--- config.mk ---
export PLATFORM = asap7
export DESIGN_NAME = fxp_mult_pipe
export DESIGN_NICKNAME = d
export VERILOG_FILES = /design/src/rtl/fxp_pkg.sv /design/src/rtl/fxp_round_sat.sv /design/src/rtl/fxp_mult_pipe.sv
export SDC_FILE = /design/constraint.sdc
export NUM_CORES = 1
export LEC_CHECK = 0
export ABC_CLOCK_PERIOD_IN_PS = 700
export BUFFER_PORTS_ARGS = -buffer_cell BUFx2_ASAP7_75t_R
export CELL_PAD_IN_SITES_DETAIL_PLACEMENT = 1
export CELL_PAD_IN_SITES_GLOBAL_PLACEMENT = 2
export CORE_ASPECT_RATIO = 1.1
export CORE_UTILIZATION = 40
export CORNER = BC
export CTS_CLUSTER_SIZE = 40
export DETAILED_ROUTE_END_ITERATION = 10
export PLACE_DENSITY = 0.91
export SYNTH_ARGS = -nofsm -noshare
export SYNTH_HDL_FRONTEND = slang
export SYNTH_HIERARCHICAL = 1
export SYNTH_MINIMUM_KEEP_SIZE = 0
export SYNTH_SLANG_ARGS = --single-unit
--- constraint.sdc ---
# times in ps, capacitances in fF
create_clock -name CLK -period 700 [get_ports CLK]
set_input_delay 70 -clock CLK [delete_from_list [all_inputs] [get_ports CLK]]
set_output_delay 70 -clock CLK [all_outputs]
set_load 2 [all_outputs]
--- src/rtl/fxp_pkg.sv ---
// rtl/fxp_pkg.sv - shared encodings and width helpers for the fixed-point multiplier
package fxp_pkg;

  typedef enum logic [1:0] {
    RND_TRUNC     = 2'd0,
    RND_HALF_UP   = 2'd1,
    RND_HALF_EVEN = 2'd2
  } rnd_mode_e;

  function automatic int prod_w(input int wi1, input int wf1, input int wi2, input int wf2);
    return wi1 + wf1 + wi2 + wf2;
  endfunction

  // Right-shift distance from the product binary point to the output binary point.
  function automatic int align_d(input int pf, input int wfo);
    return pf - wfo;
  endfunction

endpackage

--- src/rtl/fxp_round_sat.sv ---
// rtl/fxp_round_sat.sv - combinational align, round and saturate/wrap of a signed product
module fxp_round_sat
  import fxp_pkg::*;
#(
  parameter int PW     = 16,
  parameter int PF     = 12,
  parameter int WIO    = 2,
  parameter int WFO    = 6,
  parameter int SAT_EN = 1
) (
  input  logic signed [PW-1:0]      p,
  input  logic        [1:0]         rnd_mode,
  output logic        [WIO+WFO-1:0] res,
  output logic                      ovf
);

  localparam int D   = align_d(PF, WFO);
  localparam int LSH = (D < 0) ? -D : 0;
  localparam int RSH = (D > 0) ? D : 0;
  localparam int EW  = PW + LSH + 1;
  localparam int OW  = WIO + WFO;
  localparam int CW  = ((EW > OW) ? EW : OW) + 1;
  localparam int HB  = (RSH > 0) ? RSH - 1 : 0;
  localparam logic [EW-1:0] HALF = (RSH > 0) ? (EW'(1) << HB) : '0;

  logic signed [EW-1:0] pl;
  logic signed [EW-1:0] radd;
  logic signed [EW-1:0] sum;
  logic signed [EW-1:0] aligned;
  logic signed [CW-1:0] av;
  logic signed [CW-1:0] maxv;
  logic signed [CW-1:0] minv;

  // The extra top bit is the guard that keeps the rounding add from wrapping.
  assign pl = $signed({{(LSH+1){p[PW-1]}}, p}) <<< LSH;

  always_comb begin
    radd = '0;
    if (RSH > 0) begin
      case (rnd_mode)
        RND_HALF_UP:   radd = HALF;
        RND_HALF_EVEN: radd = HALF - EW'(1) + EW'(pl[RSH]);
        default:       radd = '0;
      endcase
    end
  end

  assign sum     = pl + radd;
  assign aligned = sum >>> RSH;
  assign av      = {{(CW-EW){aligned[EW-1]}}, aligned};
  assign maxv    = {{(CW-OW+1){1'b0}}, {(OW-1){1'b1}}};
  assign minv    = {{(CW-OW+1){1'b1}}, {(OW-1){1'b0}}};

  always_comb begin
    res = av[OW-1:0];
    ovf = 1'b0;
    if (av > maxv) begin
      ovf = 1'b1;
      if (SAT_EN != 0) res = maxv[OW-1:0];
    end else if (av < minv) begin
      ovf = 1'b1;
      if (SAT_EN != 0) res = minv[OW-1:0];
    end
  end

endmodule

--- src/rtl/fxp_mult_pipe.sv ---
// rtl/fxp_mult_pipe.sv - 3-stage valid/ready signed fixed-point multiplier with channel tag
module fxp_mult_pipe
  import fxp_pkg::*;
#(
  parameter int WI1    = 2,
  parameter int WF1    = 6,
  parameter int WI2    = 2,
  parameter int WF2    = 6,
  parameter int WIO    = 2,
  parameter int WFO    = 6,
  parameter int CH_W   = 3,
  parameter int SAT_EN = 1,
  parameter int CNT_W  = 8
) (
  input  logic                 CLK,
  input  logic                 RST_N,
  input  logic                 in_valid,
  output logic                 in_ready,
  input  logic [WI1+WF1-1:0]   in1,
  input  logic [WI2+WF2-1:0]   in2,
  input  logic [1:0]           rnd_mode,
  input  logic [CH_W-1:0]      ch_in,
  output logic                 out_valid,
  input  logic                 out_ready,
  output logic [WIO+WFO-1:0]   outMult,
  output logic [CH_W-1:0]      ch_out,
  output logic                 ovf,
  output logic                 ovf_sticky,
  output logic [CNT_W-1:0]     ovf_cnt,
  input  logic                 clr_ovf
);

  localparam int W1 = WI1 + WF1;
  localparam int W2 = WI2 + WF2;
  localparam int PW = prod_w(WI1, WF1, WI2, WF2);
  localparam int OW = WIO + WFO;

  logic                 v1, v2;
  logic [W1-1:0]        a1;
  logic [W2-1:0]        b1;
  logic [1:0]           m1, m2;
  logic [CH_W-1:0]      c1, c2;
  logic signed [PW-1:0] ax, bx, p2;
  logic                 adv1, adv2, adv3;
  logic [OW-1:0]        res_s3;
  logic                 ovf_s3;
  logic                 acc_ovf;

  // Each stage moves when it is empty or the stage after it is moving.
  assign adv3     = ~out_valid | out_ready;
  assign adv2     = ~v2 | adv3;
  assign adv1     = ~v1 | adv2;
  assign in_ready = adv1;

  assign ax = PW'($signed(a1));
  assign bx = PW'($signed(b1));

  fxp_round_sat #(
    .PW     (PW),
    .PF     (WF1 + WF2),
    .WIO    (WIO),
    .WFO    (WFO),
    .SAT_EN (SAT_EN)
  ) u_round_sat (
    .p        (p2),
    .rnd_mode (m2),
    .res      (res_s3),
    .ovf      (ovf_s3)
  );

  always_ff @(posedge CLK) begin
    if (adv1 && in_valid) begin
      a1 <= in1;
      b1 <= in2;
      m1 <= rnd_mode;
      c1 <= ch_in;
    end
    if (adv2 && v1) begin
      p2 <= ax * bx;
      m2 <= m1;
      c2 <= c1;
    end
  end

  always_ff @(posedge CLK) begin
    if (!RST_N) begin
      v1        <= 1'b0;
      v2        <= 1'b0;
      out_valid <= 1'b0;
      outMult   <= '0;
      ch_out    <= '0;
      ovf       <= 1'b0;
    end else begin
      if (adv1) v1 <= in_valid;
      if (adv2) v2 <= v1;
      if (adv3) begin
        out_valid <= v2;
        if (v2) begin
          outMult <= res_s3;
          ch_out  <= c2;
          ovf     <= ovf_s3;
        end
      end
    end
  end

  assign acc_ovf = out_valid & out_ready & ovf;

  // A simultaneous clear and overflow acceptance leaves exactly that one event recorded.
  always_ff @(posedge CLK) begin
    if (!RST_N) begin
      ovf_sticky <= 1'b0;
      ovf_cnt    <= '0;
    end else if (clr_ovf) begin
      ovf_sticky <= acc_ovf;
      ovf_cnt    <= acc_ovf ? CNT_W'(1) : '0;
    end else if (acc_ovf) begin
      ovf_sticky <= 1'b1;
      if (ovf_cnt != {CNT_W{1'b1}}) ovf_cnt <= ovf_cnt + CNT_W'(1);
    end
  end

endmodule

---- Word-level counts from Yosys, hierarchy flattened ----
Cells that the tools add are included.
operators by class
  $add $sub $neg .......................... 3
  multiply operators ...................... 1
  divide/modulo/power cells ............... 0
  order comparisons ....................... 2
  equal/unequal tests ..................... 3
  shift-type cells ........................ 0
  muxes and demuxes ....................... 11
  bitwise logic cells ..................... 8
  reductions and logical operators ........ 6
operators with widths
  cell                                                          count
  2-to-1 mux 8 bit                                              5
  case mux 17 bit (2 select lines)                              1
  adder 16 x 17 -> 17 bit                                       1
  multiplier 8 x 8 -> 16 bit                                    1
  > comparator 11 x 8 -> 1 bit (second input constant)          1
  less-than comparator 11 x 8 -> 1 bit (second input constant)  1
  adder 8 x 1 -> 8 bit (second input constant)                  1
  inequality test 8 bit (second input constant)                 1
  adder 5 x 1 -> 6 bit (first input constant)                   1
  2-to-1 mux 1 bit                                              5
  AND reduction 2 bit                                           2
  nonzero test 2 bit                                            2
  inverter 1 bit                                                3
  OR 1 bit                                                      3
  AND 1 bit                                                     2
  == test 2 x 1 -> 1 bit (second input constant)                1
  == test 2 bit (second input constant)                         1
  logical AND 1 bit                                             2
word-level totals
  register bits ........................... 66
  latch bits .............................. 0
  memory bits (writable) .................. 0
  bits in read-only memories .............. 0
  input port bits ......................... 26
  output and inout port bits .............. 23
  logic and storage cells ................. 49
  memories ................................ 0

---- Logic depth before layout (Yosys ltp) ----
Gate-level depths: netlist of the first run.
  word-level depth ........................ 6
  mapped depth ............................ 19
  depth with buffers taken out ............ 18

---- Cells and area by module ----
Netlist of the first run, hierarchy kept.
modules (own cells, without submodules)
  module         instances  cells an instance  area each (sq um)  sequential area each (sq um)
  fxp_mult_pipe  1          602                72.885             19.246
  fxp_round_sat  1          64                 8.048              0.000

---- Worst setup path before layout of the first run ----
No wires, ideal clock.
  path kind ............................... register to register
  from .................................... register b1[1]
  to ...................................... register p2[14]
  setup time .............................. 15.1 ps
  arrival time ............................ 501.9 ps
  data required time ...................... 684.9 ps
  path slack .............................. 183.1 ps
  cell stages (with the launch flop) ...... 20
  path buffers ............................ 2
  period minus slack after synthesis ...... 516.9 ps
  cells stage by stage .................... DFFHQNx1 -> BUFx2 -> OR3x1 -> NOR2x1 -> FAx1 -> XOR2x2 -> FAx1 -> NOR2x1 -> AND3x1 -> BUFx2 -> FAx1 -> MAJx2 -> OA221x2 -> OA22x2 -> MAJx2 -> MAJx2 -> MAJx2 -> MAJx2 -> XOR2x2 -> OA21x2
between the ends
  word-level cells in the longest chain between the ends .. 1
ends and longest elaborated chain
  what                        line                 text
  start, declared             fxp_mult_pipe.sv:40  logic [W2-1:0] b1;
  start signal, assigned      fxp_mult_pipe.sv:74  b1 <= in2;
  multiplier 8 x 8 -> 16 bit  fxp_mult_pipe.sv:79  p2 <= ax * bx;
  end signal, assigned        fxp_mult_pipe.sv:79
  end, declared               fxp_mult_pipe.sv:43  logic signed [PW-1:0] ax, bx, p2;
No other way between the ends.
A chain may end at the register's enable or synchronous reset.

---- Worst setup path in the final report of the first run ----
  from .................................... register a1[7]
  to ...................................... register p2[14]
between the ends
  word-level cells in the longest chain between the ends .. 1
ends and longest elaborated chain
  what                        line                 text
  start, declared             fxp_mult_pipe.sv:39  logic [W1-1:0] a1;
  start signal, assigned      fxp_mult_pipe.sv:73  a1 <= in1;
  multiplier 8 x 8 -> 16 bit  fxp_mult_pipe.sv:79
No other way between the ends.

==> run_results.csv, run 1 <==
group,metric,value,unit
outcome,status,"completed",
route,avgViaCountPerCell,6.23,
grt,grt.overflow.total,0,
critical_path,startpoint,"a1[7]",
synthesis,synthDistinctLibCells,45,
pwr,combPwrFrac,0.641,
die,io_pins,49,
worst_hold_path,hp-start,"in1[1]",
route,ant_nets,0,
sta,min_period,548,ps
critical_path,critPathMaxStageDelay,85,ps
layout,fin_util,0.443,
synthesis,yosysSeqAreaShare,0.238,
critical_path,reg2regPathDepth,17,
synthesis,synth_seq_cells,66,
placement,port_buffers,48,
critical_path,required,740,ps
cts,cts_buffers,9,
grt,grt_start_max_net_pins,43,
pwr,p_per_area,10500,nW/um^2
pwr,p_int,0.552,mW
critical_path,path_cells,"NOR2x1 -> FAx1 -> INVx1 -> FAx1 -> INVx1 -> FAx1 -> INVx1 -> FAx1 -> AND2x2 -> OA221x2 -> OA22x2 -> MAJx2 -> MAJx2 -> MAJx2 -> MAJx2 -> XOR2x2 -> OA21x2",
route,drtPass1Iterations,4,
synthesis,syn_inst,666,
die,num_rows,54,
placement,pre_cts_ws,149,ps
worst_hold_path,holdPathStages,2,
pwr,peakVddDrop,0.00228,V
sta,worst_pin_slew,160,ps
layout,fin_cells,805,
die,floorplan.initialDensity,0.411,
sta,finalWorstSetupSlack,152,ps
sta,rsz0062_at_grt,"false",
cts,root_buffer,"BUFx4",
cts,tritoncts,"done",
layout,fill_cells,1291,
sta,setup_tns,0,ps
critical_path,cp.arrival,588,ps
pwr,p_clk_frac,0.138,
critical_path,critPathKind,"flip-flop to flip-flop",
worst_hold_path,hold_class,"input port to flip-flop",
route,routed_wirelength,1.30,mm
synthesis,syn_nets,735,
sta,final_max_slew_viol_count,0,
synthesis,synth_area_leader_cell,"DFFHQNx1",
route,drc,0,
cts,clk_latency,48,ps
die,die_x,15.6,um
cts,clock_path_buffers,2,
synthesis,yosysWarnings,33,
pwr,p_sw_frac,0.397,
cts,clk_pin_slew,20,ps
sta,setup_violations,0,
grt,grt_pass1_wl,2.31,mm
synthesis,synth_flop_cell,"DFFHQNx1",
layout,area_delta_synth_final,7.78,%
layout,final_nets,761,
route,first_iter_violations,123,
sta,fin_crit_sh,0.783,
synthesis,mappedNetlistArea,80.9,sq um
die,die-area,263,sq um
critical_path,reg2reg_slack,152,ps
route,num_vias,5013,
sta,max_freq,1.82,GHz
die,die_y,16.9,um
pwr,leakagePower,56.5,nW
placement,dp.cells,789,
synthesis,synth_top_cells_by_count,"119 x INVx1, 82 x NOR2x1, 66 x DFFHQNx1",
critical_path,path_delay_family,"adder cells",
cts,postCtsSetupRepairBufs,0,
worst_hold_path,whs_endpoint,"a1[1]",
sta,fin_skew,3.96,ps
cts,htree_levels,3,
pwr,p_total,0.916,mW
layout,drive_above_1_share,0.344,
synthesis,synth_top_area_frac,0.238,
synthesis,async_flop_share,0,
cts,cts_resized,0,
grt,grt_pass1_vias,5292,
layout,diodes,0,
placement,gp_congestion,0.539,
synthesis,syn_area_per_cell,0.122,sq um
cts,holdBufCountCts,0,
critical_path,r2r-start,"a1[7]",
sta,max_slew_margin,0.501,
critical_path,endpoint_kind,"flip-flop",
cts,clock-sinks,66,
run,maxCapViolations,0,
die,core-area,197,sq um
critical_path,slowest_stage,"FAx1",
synthesis,synth_area_leaders,"DFFHQNx1 24%, FAx1 11%, NOR2x1 8.9%",
critical_path,r2r_end,"p2[14]",
grt,track_usage,0.0644,
route,drt-wirelength-per-cell,1.61,um
synthesis,yosysMostFrequentCell,"INVx1",
pwr,p_sw,0.364,mW
placement,place_hpwl,1.07,mm
pwr,seqPwrFrac,0.221,
critical_path,start_kind,"flip-flop",
sta,hold_violations,0,
critical_path,crit_fanout,13,
critical_path,cp_num_buf_inv,3,
## sequential cells by signal (all words and copies together) (netlist names), 2 cells and up
name     flops
outMult      8
ch_out       3
m1           2
m2           2
p2          16
ovf_cnt      8
c1           3
c2           3
a1           8
b1           8
## how the worst max path moves through the flow
stage	end	slack, ps	cells past startpoint
2_1_floorplan	p2[14]	183	19
3_3_place_gp	p2[14]	160	17
3_5_place_dp	p2[14]	149	16
4_1_cts	p2[14]	150	17
5_1_grt	p2[14]	129	17
6_report	p2[14]	152	17
## per-stage QoR
step	hold WS [ps]	area [sq um]
detailed placement	35.1	84.9
global placement	34.9	84.9
floorplan	34.0	80.9
finish	33.0	87.2
global route	30.0	87.2
CTS	31.6	87.2
## power by group through the flow
stage	logic [mW]	registers [mW]	clock network (mW)
after floorplan	0.566	0.195	0
after global placement	0.581	0.208	0
after detailed placement	0.590	0.208	0
after CTS	0.591	0.203	0.129
after global routing	0.617	0.204	0.134
final	0.587	0.202	0.127
## cell families (layout without fill, tap and decap cells)
kind of cell,after synthesis,count (layout),synth area share
adders and majority gates,55,55,0.128
AOI/OAI and AO/OA,113,113,0.166
xor gates and xnor gates,58,58,0.116
and+or+nand+nor,220,220,0.254
DFF,66,66,0.238
buffers and inverters,154,185,0.0984
## routing by layer
metal / vias up / GRT usage / wire (um)
M7: - / 0 / 0
M6: 0 / 0 / 0
M1: 2066 / - / -
M3: 119 / 0.141 / 681
M4: 30 / 0.0165 / 55
M2: 2798 / 0.138 / 533
M5: 0 / 0.0147 / 29
## cells in the final DEF (no fill, tap or decap), types with 4 or more instances in the layout
cell type  synthesis  routed
INVx1            119     119
NOR2x1            82      82
DFFHQNx1          66      66
BUFx2             29      48
FAx1              43      43
NAND2x1           37      37
AO21x1            33      33
XNOR2x2           32      32
AND2x2            23      23
OR2x2             23      23
OA21x2            21      21
XOR2x2            20      20
OA211x2           15      15
AND3x1            13      13
MAJx2             12      12
OR3x1             10      10
AND4x1             9       9
OA22x2             9       9
OAI21x1            9       9
BUFx4              0       9
OR4x1              6       6
AO31x2             4       4
AO221x1            4       4
AND4x2             4       4
## worst register-to-register path, stage delays in order, from the launching register on
cell and delay [ps]:
DFFHQNx1 82, NOR2x1 31, FAx1 38, INVx1 14, FAx1 30, INVx1 13, FAx1 29, INVx1 14
FAx1 85, AND2x2 35, OA221x2 24, OA22x2 22, MAJx2 21, MAJx2 23, MAJx2 21, MAJx2 21
XOR2x2 24, OA21x2 14
## final cells by class
class | instances | area (sq um) | share of cell area
inverters | 121 | 5.32 | 0.0610
clock inverters | 5 | 0.700 | 0.00802
flip-flops and latches | 66 | 19.2 | 0.221
well taps | 108 | 3.15 | 0.0361
repair buffers | 48 | 3.50 | 0.0401
clock buffers | 11 | 1.59 | 0.0182
multi-input cells | 446 | 53.7 | 0.616
Power figures use the tool's default switching activity.
==> run 2: changes to the inputs <==
ABC_CLOCK_PERIOD_IN_PS = 556   (was 700)
clock period = 556 ps   (was 700 ps; I/O delays follow)
==> run 2 against run 1 <==
Critical endpoint unchanged; routed wire length is 2.7% higher; hold slack worse by 14 ps; die area stayed put; global-route usage is 0.14 points higher; critical path type unchanged.
==> run_results.csv, run 2 (synthesized netlist as in run 1, its figures left out) <==
group,metric,value,unit
die,die_y,16.9,um
die,num_rows,54,
critical_path,r2r_end,"p2[14]",
placement,place_area,86.2,sq um
pwr,p_total,1.16,mW
layout,fill_cells,1288,
sta,fin_crit_sh,0.954,
grt,grt_pass1_vias,5294,
worst_hold_path,holdPathStages,2,
route,avgViaCountPerCell,6.22,
pwr,p_clk_frac,0.134,
worst_hold_path,hp-start,"in1[1]",
sta,max_slew_margin,0.476,
cts,clock_path_buffers,2,
critical_path,crit_fanout,7,
critical_path,critPathMaxStageDelay,90,ps
cts,cts_buffers,9,
layout,diodes,0,
critical_path,slowest_stage,"FAx1",
layout,final_common_cell,"INVx1",
layout,multi_input_area,53.7,sq um
pwr,p_per_area,13100,nW/um^2
layout,area_delta_synth_final,8.97,%
grt,track_usage,0.0659,
grt,grt_pass1_wl,2.34,mm
cts,clk_pin_slew,19,ps
pwr,peakVddDrop,0.00296,V
pwr,p_sw_frac,0.393,
layout,regArea,19.2,sq um
cts,postCtsSetupRepairBufs,0,
layout,drive_above_1_share,0.357,
sta,worst_pin_slew,168,ps
route,drt-wirelength-per-cell,1.63,um
critical_path,r2r-start,"b1[3]",
grt,grt.overflow.total,0,
critical_path,critPathKind,"flip-flop to flip-flop",
die,die-area,263,sq um
critical_path,start_kind,"flip-flop",
sta,max_freq,1.89,GHz
route,first_iter_violations,134,
route,num_vias,5093,
critical_path,reg2reg_slack,26,ps
critical_path,endpoint_kind,"flip-flop",
critical_path,path_cells,"BUFx3 -> NOR2x1 -> FAx1 -> INVx1 -> FAx1 -> INVx1 -> FAx1 -> INVx1 -> FAx1 -> OA221x2 -> OA22x2 -> MAJx2 -> MAJx2 -> MAJx2 -> MAJx2 -> XOR2x2 -> OA21x2",
critical_path,cp.arrival,571,ps
critical_path,required,596,ps
pwr,p_int,0.703,mW
sta,fin_skew,3.15,ps
sta,final_max_slew_viol_count,0,
route,routed_wirelength,1.33,mm
layout,design_area,88.2,sq um
sta,setup_violations,0,
die,core-area,197,sq um
layout,mostFrequentLayoutCells,"119 x INVx1, 82 x NOR2x1, 66 x DFFHQNx1",
worst_hold_path,whs_endpoint,"a1[1]",
critical_path,reg2regPathDepth,17,
die,io_pins,49,
placement,port_buffers,48,
cts,cts_resized,0,
cts,clk_latency,48,ps
pwr,combPwrFrac,0.652,
sta,min_period,530,ps
cts,holdBufCountCts,0,
sta,hold_violations,0,
sta,rsz0062_at_grt,"false",
cts,root_buffer,"BUFx4",
outcome,status,"completed",
cts,tritoncts,"done",
route,drtPass1Iterations,4,
cts,htree_levels,3,
pwr,seqPwrFrac,0.214,
layout,largest_register_ffs,16,
run,maxCapViolations,0,
worst_hold_path,hold_class,"input port to flip-flop",
pwr,p_sw,0.455,mW
die,floorplan.initialDensity,0.411,
grt,grt_start_max_net_pins,43,
route,ant_nets,0,
die,die_x,15.6,um
placement,place_hpwl,1.12,mm
placement,gp_congestion,0.538,
layout,final_nets,775,
pwr,leakagePower,57.5,nW
layout,top_register,"p2",
cts,clock-sinks,66,
route,drc,0,
sta,setup_tns,0,ps
## run 2: worst max-delay path by stage
stage | from | end | slack, ps | cells past startpoint
floorplan | b1[1] | p2[14] | 39 | 19
global placement | b1[3] | p2[14] | 28 | 17
detailed placement | b1[3] | p2[14] | 20 | 17
CTS | b1[3] | p2[14] | 24 | 17
global route | b1[2] | p2[14] | 5 | 18
finish | b1[3] | p2[14] | 26 | 17
## run 2: metrics by stage
step                      instances  utilization  setup WS (ps)  hold slack [ps]
after detailed placement        803        0.438           19.6             35.0
after CTS                       819        0.448           23.5             17.4
after floorplan                 666            -           39.1             34.0
after global routing            819        0.448           5.15             15.2
after global placement          803        0.438           27.8             34.9
final                           819        0.448           25.5             18.9
## run 2: area by class of cell
class,count,area share
Clock buffer,12,0.0188
Inverter,121,0.0603
Clock inverter,4,0.00413
Sequential cell,66,0.218
Tap cell,108,0.0357
Multi-Input combinational cell,446,0.609
Timing Repair Buffer,62,0.0536
## run 2: worst max-delay path: cells and delay by family (launching register included)
kind	cells	cell delay [ps]
adder cells (fa/ha/maj)	8	275
flip-flops	1	58
buffers and inverters	4	68
XOR/XNOR	1	23
AO/OA/AOI/OAI	3	81
AND/OR/NAND/NOR	1	15
## run 2: power by group through the flow
stage / sequential (mW) / combinational [mW] / clock, mW
final: 0.248 / 0.755 / 0.155
after global routing: 0.249 / 0.792 / 0.164
after CTS: 0.248 / 0.760 / 0.158
after detailed placement: 0.254 / 0.759 / 0
after global placement: 0.254 / 0.747 / 0
after floorplan: 0.246 / 0.712 / 0
## run 2: routing by layer
metal	vias to the layer above	global-route usage	wire, um
M6	0	0	0
M1	2093	-	-
M4	31	0.0198	65
M7	-	0	0
M3	130	0.147	726
M2	2839	0.134	511
M5	0	0.0161	31
